<file path="src/rtl/door_access_controller_pkg.sv">
// Shared definitions for the door access controller and the keypad entry stage
// that watches busy/state.
package door_access_controller_pkg;

    typedef enum logic [1:0] {
        ST_IDLE    = 2'd0,
        ST_UNLOCK  = 2'd1,
        ST_DENY    = 2'd2,
        ST_LOCKOUT = 2'd3
    } state_t;

    localparam logic [3:0] USER_NONE   = 4'd0;
    localparam int         NUM_USERS   = 10;
    localparam int         ALARM_DIV_W = 22;

endpackage

</file>
<file path="src/rtl/door_access_controller_timer.sv">
// Loadable down counter with a registered zero flag; it stops at zero
// instead of wrapping, so an idle timer stays at zero.
module door_access_controller_timer #(
    parameter int TMR_W = 31
) (
    input  logic             clk,
    input  logic             reset,
    input  logic             load,
    input  logic [TMR_W-1:0] load_val,
    output logic             zero
);

    localparam logic [TMR_W-1:0] ONE = TMR_W'(1);

    logic [TMR_W-1:0] count;

    always_ff @(posedge clk or posedge reset) begin
        if (reset) begin
            count <= '0;
            zero  <= 1'b1;
        end else if (load) begin
            count <= load_val;
            zero  <= (load_val == '0);
        end else if (count != '0) begin
            count <= count - ONE;
            zero  <= (count == ONE);
        end
    end

endmodule

</file>
<file path="src/rtl/door_access_controller.sv">
// Samples the password comparator on each check strobe and drives the door
// release, deny indication and failure lockout with buzzer alarm.
module door_access_controller
    import door_access_controller_pkg::*;
#(
    parameter int UNLOCK_CYCLES  = 250_000_000,
    parameter int DENY_CYCLES    = 50_000_000,
    parameter int LOCKOUT_CYCLES = 1_500_000_000,
    parameter int MAX_FAIL       = 3,
    parameter int TMR_W          = 31
) (
    input  logic       clk,
    input  logic       reset,
    input  logic       check_req,
    input  logic [9:0] match_sw,
    input  logic       match_success,
    input  logic       admin_clear,
    output logic       door_unlock,
    output logic       deny,
    output logic       lockout,
    output logic       alarm,
    output logic [3:0] user_id,
    output logic [3:0] fail_count,
    output logic       busy
);

    localparam logic [TMR_W-1:0] UNLOCK_LOAD  = TMR_W'(UNLOCK_CYCLES - 1);
    localparam logic [TMR_W-1:0] DENY_LOAD    = TMR_W'(DENY_CYCLES - 1);
    localparam logic [TMR_W-1:0] LOCKOUT_LOAD = TMR_W'(LOCKOUT_CYCLES - 1);
    localparam logic [4:0]       MAX_FAIL_5   = 5'(MAX_FAIL);
    localparam logic [3:0]       MAX_FAIL_4   = 4'(MAX_FAIL);

    function automatic logic is_one_hot(input logic [NUM_USERS-1:0] v);
        return (v != '0) && ((v & (v - NUM_USERS'(1))) == '0);
    endfunction

    function automatic logic [3:0] onehot_index(input logic [NUM_USERS-1:0] v);
        logic [3:0] idx;
        idx = USER_NONE;
        for (int i = 0; i < NUM_USERS; i++) begin
            if (v[i]) idx = 4'(i + 1);
        end
        return idx;
    endfunction

    state_t                 state;
    logic                   accept;
    logic [4:0]             fail_next;
    logic                   tmr_load;
    logic [TMR_W-1:0]       tmr_load_val;
    logic                   tmr_zero;
    logic [ALARM_DIV_W-1:0] alarm_div;

    // admin_clear zeroes the timer when it aborts DENY/LOCKOUT; a clear in UNLOCK leaves it running
    always_comb begin
        accept       = check_req && match_success && is_one_hot(match_sw);
        fail_next    = {1'b0, fail_count} + 5'd1;
        tmr_load     = 1'b0;
        tmr_load_val = '0;
        if (admin_clear) begin
            tmr_load = (state == ST_DENY) || (state == ST_LOCKOUT);
        end else if (check_req) begin
            case (state)
                ST_IDLE: begin
                    tmr_load = 1'b1;
                    if (accept)                     tmr_load_val = UNLOCK_LOAD;
                    else if (fail_next >= MAX_FAIL_5) tmr_load_val = LOCKOUT_LOAD;
                    else                            tmr_load_val = DENY_LOAD;
                end
                ST_UNLOCK: begin
                    if (accept) begin
                        tmr_load     = 1'b1;
                        tmr_load_val = UNLOCK_LOAD;
                    end
                end
                default: ;
            endcase
        end
    end

    door_access_controller_timer #(
        .TMR_W(TMR_W)
    ) u_timer (
        .clk     (clk),
        .reset   (reset),
        .load    (tmr_load),
        .load_val(tmr_load_val),
        .zero    (tmr_zero)
    );

    always_ff @(posedge clk or posedge reset) begin
        if (reset) begin
            state       <= ST_IDLE;
            door_unlock <= 1'b0;
            deny        <= 1'b0;
            lockout     <= 1'b0;
            alarm       <= 1'b0;
            user_id     <= USER_NONE;
            fail_count  <= '0;
            busy        <= 1'b0;
            alarm_div   <= '0;
        end else begin
            case (state)
                ST_IDLE: begin
                    if (admin_clear) begin
                        fail_count <= '0;
                    end else if (check_req) begin
                        busy <= 1'b1;
                        if (accept) begin
                            state       <= ST_UNLOCK;
                            door_unlock <= 1'b1;
                            user_id     <= onehot_index(match_sw);
                            fail_count  <= '0;
                        end else if (fail_next >= MAX_FAIL_5) begin
                            state      <= ST_LOCKOUT;
                            lockout    <= 1'b1;
                            alarm      <= 1'b1;
                            alarm_div  <= '0;
                            fail_count <= MAX_FAIL_4;
                        end else begin
                            state      <= ST_DENY;
                            deny       <= 1'b1;
                            fail_count <= fail_next[3:0];
                        end
                    end
                end
                ST_UNLOCK: begin
                    if (admin_clear) fail_count <= '0;
                    // A fresh valid check extends the release; failed checks are ignored here
                    if (!admin_clear && accept) begin
                        user_id <= onehot_index(match_sw);
                    end else if (tmr_zero) begin
                        state       <= ST_IDLE;
                        door_unlock <= 1'b0;
                        busy        <= 1'b0;
                    end
                end
                ST_DENY: begin
                    if (admin_clear || tmr_zero) begin
                        state <= ST_IDLE;
                        deny  <= 1'b0;
                        busy  <= 1'b0;
                        if (admin_clear) fail_count <= '0;
                    end
                end
                ST_LOCKOUT: begin
                    if (admin_clear || tmr_zero) begin
                        state      <= ST_IDLE;
                        lockout    <= 1'b0;
                        alarm      <= 1'b0;
                        busy       <= 1'b0;
                        fail_count <= '0;
                    end else begin
                        alarm_div <= alarm_div + ALARM_DIV_W'(1);
                        if (&alarm_div) alarm <= ~alarm;
                    end
                end
                default: state <= ST_IDLE;
            endcase
        end
    end

endmodule
</file>
<file path="config.mk">
export PLATFORM = ihp-sg13g2
export DESIGN_NAME = door_access_controller
export DESIGN_NICKNAME = d
export VERILOG_FILES = /design/src/rtl/door_access_controller_pkg.sv /design/src/rtl/door_access_controller_timer.sv /design/src/rtl/door_access_controller.sv
export SDC_FILE = /design/constraint.sdc
export NUM_CORES = 1
export LEC_CHECK = 0
export ABC_AREA = 1
export BUFFER_PORTS_ARGS = -buffer_cell sg13g2_buf_2
export CORE_AREA = 18 18 125 128
export CTS_BUF_LIST = sg13g2_buf_4 sg13g2_buf_8
export DETAILED_ROUTE_END_ITERATION = 12
export DIE_AREA = 0 0 143 146
export PLACE_DENSITY = 0.89
export SLEW_MARGIN = 15
export SYNTH_ARGS = -nofsm -noshare
export SYNTH_HDL_FRONTEND = slang
export SYNTH_SLANG_ARGS = --single-unit
</file>
<file path="constraint.sdc">
create_clock -name clk -period 1.8 [get_ports clk]
set_clock_uncertainty 0.05 [all_clocks]
set_input_delay 0.09 -clock clk [delete_from_list [all_inputs] [get_ports clk]]
set_output_delay 0.09 -clock clk [all_outputs]
set_load 0.05 [all_outputs]
</file>
==> flow_summary.ini, run 1 <==
[setup_path]
arrival_ns = 1.87
r2r_setup_slack_ns = 0.18
cpMostUsedCell = nor2_1
cp_cell_sequence = dlygate4sd3_1 > buf_2 > nor2_1 > nor2_1 > nor2_1 > nor2b_2 > nand2_2 > nor2_1 > nand2_2 > buf_4 > a22oi_1 > dlygate4sd3_1
worst-path-max-fanout = 7
crit_path_top_delay_cell = dlygate4sd3_1
worstSetupPathType = in2reg
critPathRequiredTime_ns = 1.96
slowest_delay_ns = 0.40
r2r-end = alarm_div[20]
rr_worst_depth = 11
cp-start-kind = input port
endpoint_kind = flip-flop
reg2reg_from = alarm_div[0]
crit_buf_inv = 4
crit_family = buffers and inverters

[route]
num_vias = 3358
drt_pass1_iterations = 4
wirelength_mm = 11.7
viasPerCell = 6.17
detail_route.iter0.violations = 255
routedWlPerCell_um = 21.6
drc = 0
ant_nets = 0

[power_and_ir_drop]
ir_drop_uv = 4870
power_frac_seq_pct = 56.9
p_comb_share_pct = 20.2
internal_power_mw = 3.71
swShare_pct = 25.0
power.leakage_nw = 276
p_switching_mw = 1.23
clock_power_share_pct = 22.9
p_per_area_nw_per_um2 = 648

[clock_tree]
cts_tree = done
htree_levels = 4
clk_path_buf_depth = 2
cts_buffers = 17
cts.sinks = 67
clkTransAtPathRegs_ns = 0.03
cts-root-buf = buf_4
clock_latency_ns = 0.33

[yosys]
syn_inst = 463
avgSynthCellArea_um2 = 14.5
ys_ff_latch = 67
netlist_top_cells_count = dfrbpq_1 (67), inv_1 (61), nand2_1 (59), nor2_1 (52), a21oi_1 (44)
ys.flop_type = dfrbpq_1
yosysTopAreaCell = dfrbpq_1
synth_top_area_share_pct = 48.9
synth_seq_area_share_pct = 48.9
ys_warn_count = 1
synth_area_leaders = dfrbpq_1 (49%), nand2_1 (6.4%), a21oi_1 (5.9%)
syn_area_um2 = 6720
yosysMostFrequentCell = dfrbpq_1
yosys.cell_types.count = 31

[floorplanning]
row_count = 28
start_util_pct = 59.6
taps = 0
die_y_um = 146
die-area_um2 = 20900
fp.dieW_um = 143
pin_count = 28
fp.coreArea_um2 = 11300

[layout]
layout-drive-gt1-share_pct = 14.9
area.growth.synth_to_final_pct = 13.6
antenna_cells = 0
finalNetCount = 548
fin_util_pct = 67.6

[sta]
slew_headroom_pct = 88.3
worst_slew_pin_slew_ns = 0.294
final-setup-viol-count = 0
finalSetupTns_ns = 0
finalCritPeriodShare_pct = 94.7
slew_viol_final = 0
fmax_ghz = 0.587
drv_fanout = 1
fin_crit_ns = 1.70
hold_viol_final = 0
rsz0062_at_grt = no

[min_path]
whs_endpoint = user_id[2]
hold_depth = 4
hp-class = in2reg
min-delay-start = match_sw[5]

[global_routing]
grt-ovfl-total = 0
grt_max_degree = 17
grt.total_usage_pct = 8.22
antenna_found_initial = 0
grt_pass1_wl_mm = 19.8
grt_pass1_vias = 3359

[outcome]
violations = fanout limit
status = complete, but fails checks

[place]
place_congestion = 0.488
io_buffers = 25
dp_hpwl_mm = 8.68

[flow_run]
maxCapViolCount = 0
[worst max path at each step]
stage	cells past startpoint	to	slack, ns	start
2_1_floorplan	1	alarm	0.28	reset
3_3_place_gp	13	alarm_div[1]	0.22	match_sw[1]
3_5_place_dp	14	alarm_div[7]	0.14	match_sw[1]
4_1_cts	13	user_id[0]	0.05	match_sw[7]
5_1_grt	11	alarm_div[21]	0.0005	alarm_div[0]
6_report	12	user_id[1]	0.1	match_sw[7]
[cell families after synthesis]
group	after synthesis	synth area share, %
AND/OR/NAND/NOR	225	29.3
XOR/XNOR	7	1.51
flip-flops	67	48.9
AO/OA/AOI/OAI	89	12.7
buffers and inverters	74	7.51
other	1	0.108
[layout make-up]
cell class	instances	area, um2
Clock inverter	13	70.8
Inverter	62	343
Timing Repair Buffer	62	581
Multi-Input combinational cell	321	2940
Clock buffer	17	392
Fill cell	533	3650
Tie cell	2	14.5
Sequential cell	67	3280
[per-layer routing]
metal | GRT usage [%] | vias to the layer above | routed length [um]
Metal1 | - | 1711 | -
Metal5 | 0 | - | 0
Metal3 | 11.8 | 137 | 4670
Metal4 | 0.130 | 0 | 721
Metal2 | 21.9 | 1510 | 6330
[timing repair]
item / CTS / global route
resized for setup: 0 / 3
hold buffers: 7 / 1
endpoints found under the hold margin: 6 / 1
setup buffers: 0 / 2
endpoints found under the setup margin: 0 / 5
[worst register-to-register path: cells and delay by family, from the launching register on]
family,cells,stage delay (ns)
simple gates,10,1.20
flops,1,0.22
compound gates,1,0.04
[power by group through the flow]
stage | sequential (mW) | clock, mW | combinational [mW]
after detailed placement | 2.82 | 0 | 0.976
after global placement | 2.81 | 0 | 0.941
after CTS | 2.81 | 1.15 | 0.991
after floorplan | 2.88 | 0 | 0.664
final | 2.81 | 1.13 | 0.998
after global routing | 2.84 | 1.22 | 1.11
[per-stage QoR]
stage | total power [mW] | cells | area, um2 | setup WS [ns] | hold WS [ns]
after floorplan | 3.54 | 464 | 6720 | 0.281 | 0.166
after global placement | 3.75 | 504 | 6990 | 0.216 | 0.228
after detailed placement | 3.80 | 504 | 6990 | 0.145 | 0.231
after CTS | 4.95 | 541 | 7570 | 0.0512 | 0.00272
after global routing | 5.17 | 544 | 7630 | 0.000452 | 0.0569
final | 4.94 | 544 | 7630 | 0.0963 | 0.0561
[flip-flops by register name, summed over array words and instances (netlist names)]
register	flops
state	2
busy	1
alarm_div	22
alarm	1
door_unlock	1
lockout	1
deny	1
fail_count	2
u_timer.count	31
user_id	4
u_timer.zero	1
[placed cells by master (no fill, tap or decap), types with 4 or more instances in the layout]
master         count
a21o_1            10
a21oi_1           44
a22oi_1            4
and2_1             8
buf_1             25
buf_2             28
buf_8             16
dfrbpq_1          67
dlygate4sd3_1      8
inv_1             74
nand2_1           59
nand2_2           12
nand2b_1          11
nand3_1           23
nand4_1            7
nor2_1            51
nor2_2             9
nor2b_1            7
nor2b_2            4
nor3_1            17
nor3_2             5
o21ai_1           31
xnor2_1            6
Note: power is estimated with default switching activity, not from simulation.
==> run 2, diff against run 1 <==
- CORE_AREA: 18 18 125 128 -> 20 20 127 130
- DIE_AREA: 0 0 143 146 -> 0 0 147 150
==> flow_summary.ini, run 2 (same netlist as run 1, synthesis figures left out) <==
[route]
wl_metal3_mm = 4.91
wl_metal2_mm = 6.82
detail_route.iter0.violations = 208
drc = 0
wirelength_mm = 12.4
dr_wl_metal4_um = 625
ant_nets = 0
drt_pass1_iterations = 4
routedWlPerCell_um = 22.8
viasPerCell = 6.13
num_vias = 3332

[layout]
antenna_cells = 0
regArea_um2 = 3280
top_register = u_timer.count
fin_cells = 544
multi_input_area_um2 = 2950
final_cell_mix = inv_1 (73), dfrbpq_1 (67), nand2_1 (59), nor2_1 (50), a21oi_1 (44)
layout_commonest_cell = inv_1
reg_top3 = u_timer.count: 31 flops, alarm_div: 22 flops, user_id: 4 flops
layout-drive-gt1-share_pct = 15.3
area.growth.synth_to_final_pct = 13.6
largest_register_ffs = 31
finalNetCount = 548
fill_cells = 549

[setup_path]
r2r_setup_slack_ns = 0.10
crit_path_top_delay_cell = dlygate4sd3_1
reg2reg_from = u_timer.count[1]
arrival_ns = 1.87
worstSetupPathType = in2reg
endpoint_kind = flip-flop
cp-start-kind = input port
slowest_delay_ns = 0.37
crit_start = match_sw[7]
r2r-end = u_timer.count[25]
rr_worst_depth = 11
worst-path-max-fanout = 7
critPathRequiredTime_ns = 1.97
cp_cell_sequence = dlygate4sd3_1 > buf_2 > nand2_1 > nand3_1 > nor2_1 > nand2_1 > nor2b_2 > nand2_2 > nor2_1 > nand2_2 > nor2_2 > inv_1 > o21ai_1 > dlygate4sd3_1

[flow_run]
maxCapViolCount = 0

[min_path]
min-delay-start = match_sw[5]
whs_endpoint = user_id[2]
hp-class = in2reg
hold_depth = 4

[floorplanning]
fp.dieW_um = 147
pin_count = 28
die-area_um2 = 22100
die_y_um = 150
taps = 0
start_util_pct = 59.6
fp.coreArea_um2 = 11300
row_count = 28

[sta]
drv_fanout = 1
fmax_ghz = 0.586
finalCritPeriodShare_pct = 94.8
finalSetupTns_ns = 0
worst_slew_pin_slew_ns = 0.281
rsz0062_at_grt = yes
slew_viol_final = 0
slew_headroom_pct = 88.8
fin_crit_ns = 1.71
final-setup-viol-count = 0
setup_slack_ns = 0.0938
hold_viol_final = 0

[power_and_ir_drop]
ir_drop_uv = 5920
p_per_area_nw_per_um2 = 650
power.leakage_nw = 272

[place]
io_buffers = 25
place_congestion = 0.495
dp_hpwl_mm = 8.90
dp_slack_ns = 0.0584
dpl.cell_count = 502

[clock_tree]
cts.sinks = 67
cts_buffers = 17
htree_levels = 4
clkTransAtPathRegs_ns = 0.04
clk_path_buf_depth = 2
cts_tree = done
clock_latency_ns = 0.33
cts-root-buf = buf_4

[outcome]
status = complete, but fails checks
violations = fanout limit

[global_routing]
antenna_found_initial = 0
grt_pass1_wl_mm = 19.7
grt_max_degree = 17
grt.total_usage_pct = 7.88
grt-ovfl-total = 0
grt_pass1_vias = 3280
[run 2: power by group]
part           switching (mW)  internal, mW
combinational           0.602         0.412
sequential              0.202          2.61
clock                   0.442         0.691
[run 2: how the worst max path moves through the flow]
stage | endpoint | slack, ns
3_3_place_gp | u_timer.zero | 0.13
5_1_grt | alarm_div[21] | -0.02
2_1_floorplan | alarm | 0.28
3_5_place_dp | alarm_div[20] | 0.06
6_report | user_id[0] | 0.09
4_1_cts | user_id[0] | 0.05
[run 2: what timing repair did]
item | 4_1_cts | 5_1_grt
setup buffers | 0 | 4
setup endpoints to repair | 0 | 27
hold buffers | 8 | 0
endpoints found under the hold margin | 7 | 0
gates resized for setup | 0 | 6
[run 2: metal layers]
metal   part of all wire, %  vias up  global-route usage [%]
Metal2                   55     1510                    21.8
Metal4                  5.0        3                       0
Metal1                    -     1710                       -
Metal3                   40      109                    11.2
Metal5                 0.23        -                       0
[run 2: worst max-delay path: cells and delay by family]
kind | cells | cell delay, ns
AO/OA/AOI/OAI | 1 | 0.08
buffers and inverters | 4 | 0.88
AND/OR/NAND/NOR | 9 | 0.81
[run 2: area by class of cell]
type | count | share of cell area [%]
flip-flops and latches | 67 | 43.0
multi-input cells | 321 | 38.6
repair buffers | 62 | 7.61
clock buffers | 17 | 5.13
inverters | 62 | 4.52
clock inverters | 13 | 0.927
tie cells | 2 | 0.190
[run 2: stage by stage]
stage / power [mW] / cell area, um2 / util [%] / hold slack [ns]
3_3_place_gp: 3.75 / 6980 / 61.9 / 0.222
2_1_floorplan: 3.54 / 6720 / - / 0.166
3_5_place_dp: 3.80 / 6980 / 61.9 / 0.227
6_report: 4.96 / 7630 / 67.7 / 0.0349
5_1_grt: 5.16 / 7630 / 67.7 / 0.0318
4_1_cts: 4.94 / 7580 / 67.2 / 0.0231
==> run 3, diff against run 2 <==
- ABC_AREA: 1 -> not set
- CORE_AREA: 20 20 127 130 -> 20 20 126 129
- DIE_AREA: 0 0 147 150 -> 0 0 146 149
- REMOVE_ABC_BUFFERS: not set -> 1
==> flow_summary.ini, run 3 <==
[place]
place_congestion = 0.489
dpl_cell_area_um2 = 6800
io_buffers = 25
dpl.cell_count = 421
dp_hpwl_mm = 8.14
dp_slack_ns = 0.212

[setup_path]
slowest_delay_ns = 0.29
cp-start-kind = flip-flop
cp_cell_sequence = nor4_2 > nand3_1 > or3_1 > nor4_1 > xor2_1 > and2_1
worst-path-max-fanout = 7
crit_buf_inv = 0
crit_path_top_delay_cell = or3_1
crit_family = simple AND/OR/NAND/NOR gates
worstSetupPathType = reg2reg
arrival_ns = 1.82
critPathRequiredTime_ns = 1.96
endpoint_kind = flip-flop

[power_and_ir_drop]
finalPower_mw = 4.85
clock_power_share_pct = 22.9
p_per_area_nw_per_um2 = 664
power.leakage_nw = 290
p_switching_mw = 1.22
p_comb_share_pct = 19.5
ir_drop_uv = 8250
internal_power_mw = 3.62
power_frac_seq_pct = 57.6
swShare_pct = 25.2

[outcome]
status = complete, but fails checks
violations = fanout limit

[clock_tree]
clk_path_buf_depth = 2
cts_resized = 0
cts_buffers = 17
clkTransAtPathRegs_ns = 0.03
htree_levels = 4
cts.sinks = 67
cts_tree = done
cts_setup_buffers = 0
cts-root-buf = buf_4
postCtsHoldBufs = 2
clock_latency_ns = 0.33

[layout]
layout-drive-gt1-share_pct = 11.9
final_cell_mix = dfrbpq_1 (67), o21ai_1 (49), nor2_1 (39), inv_1 (26), buf_2 (26)
regArea_um2 = 3280
top_register = u_timer.count
antenna_cells = 0
fill_cells = 512
final_cell_area_um2 = 7290
reg_top3 = u_timer.count: 31 flops, alarm_div: 22 flops, user_id: 4 flops
multi_input_area_um2 = 3010
area.growth.synth_to_final_pct = 11.2
fin_cells = 453
fin_util_pct = 65.3
layout_commonest_cell = dfrbpq_1
finalNetCount = 457
largest_register_ffs = 31

[sta]
finalSetupTns_ns = 0
setup_slack_ns = 0.147
fmax_ghz = 0.605
final-setup-viol-count = 0
holdWs_ns = 0.0231
drv_fanout = 1
fin_crit_ns = 1.65
hold_viol_final = 0
worst_slew_pin_slew_ns = 0.335
slew_viol_final = 0
rsz0062_at_grt = no
slew_headroom_pct = 86.7
finalCritPeriodShare_pct = 91.8

[min_path]
hp-class = in2reg

[floorplanning]
fp.coreArea_um2 = 11200
start_util_pct = 58.7
fp.dieW_um = 146
die-area_um2 = 21800
taps = 0
pin_count = 28
die_y_um = 149
row_count = 28

[flow_run]
maxCapViolCount = 0

[route]
ant_nets = 0
routedWlPerCell_um = 24.1
wl_metal3_mm = 4.62
drc = 0
drt_pass1_iterations = 5
viasPerCell = 6.47
wl_metal2_mm = 5.88
detail_route.iter0.violations = 138
num_vias = 2931
wirelength_mm = 10.9
dr_wl_metal4_um = 424

[global_routing]
gr-usage-metal4_pct = 0.0218
grt_pass1_wl_mm = 17.7
use_metal3_pct = 10.6
grt_pass1_vias = 2893
grt_max_degree = 17
grt-ovfl-total = 0
grt.total_usage_pct = 7.24
gr-usage-metal2_pct = 19.5
top_usage_layer = Metal2
antenna_found_initial = 0

[yosys]
synth_top_area_share_pct = 50.0
synth_seq_area_share_pct = 50.0
synth_area_leaders = dfrbpq_1 (50%), o21ai_1 (6.8%), xor2_1 (5.1%)
yosys.cell_types.count = 35
syn_area_um2 = 6560
yosysTopAreaCell = dfrbpq_1
ys_warn_count = 1
syn_inst = 384
avgSynthCellArea_um2 = 17.1
netlist_top_cells_count = dfrbpq_1 (67), o21ai_1 (49), nor2_1 (39), nand2_1 (24), xor2_1 (23)
ys_ff_latch = 67
ys.flop_type = dfrbpq_1
yosysMostFrequentCell = dfrbpq_1
-- run 3: changes by cell type in the layout (fill, tap and decap cells not counted), moves of 11 or more --
| cell | delta |
|---|---|
| nand2_2 | -11 |
| nand3_1 | -13 |
| inv_1 | -47 |
| nand2_1 | -35 |
| a21oi_1 | -30 |
| o21ai_1 | +18 |
| nor2_1 | -11 |
| xnor2_1 | +15 |
| xor2_1 | +22 |
-- run 3: kinds of logic (layout without fill, tap and decap cells) --
group | Yosys count | after routing | synth area share, %
muxes | 5 | 5 | 1.38
other | 1 | 2 | 0.111
AOI/OAI and AO/OA | 74 | 74 | 10.9
xor gates and xnor gates | 44 | 44 | 9.73
DFF | 67 | 67 | 50.0
and+or+nand+nor | 165 | 165 | 23.9
buffers and inverters | 28 | 96 | 3.93
-- run 3: worst paths after layout --
path,start,to,slack (ns),cells after the start
hold reg to reg,user_id[1],user_id[1],0.24,2
setup / recovery,u_timer.count[4],u_timer.count[29],0.15,6
setup reg to reg,u_timer.count[4],u_timer.count[29],0.15,6
hold / removal,match_sw[8],user_id[0],0.02,4
min in group asynchronous,reset,alarm_div[20],0.06,2
max in group asynchronous,reset,u_timer.count[6],1.11,4
-- run 3: metal layers --
layer / up-vias / part of all wire, %
Metal1: 1508 / -
Metal2: 1337 / 54
Metal3: 86 / 42
Metal4: 0 / 3.9
Metal5: - / 0
-- run 3: layout make-up --
cell class / count / share of cell area [%]
Sequential cell: 67 / 45.0
Clock buffer: 17 / 5.37
Clock inverter: 13 / 0.970
Multi-Input combinational cell: 288 / 41.3
Tie cell: 2 / 0.199
Timing Repair Buffer: 53 / 6.17
Inverter: 13 / 0.970
-- run 3: worst register-to-register path, delay by kind of cell (launching register included) --
kind	cells	stage delay [ns]
simple gates	5	1.10
flops	1	0.20
xor+xnor	1	0.18
-- run 3: power groups by stage --
stage                     clock network [mW]  registers, mW  logic [mW]
after global placement                     0           2.79       0.899
after CTS                               1.14           2.78       0.940
after detailed placement                   0           2.80       0.926
final                                   1.11           2.79       0.944
after floorplan                            0           2.86       0.583
after global routing                    1.21           2.82        1.03
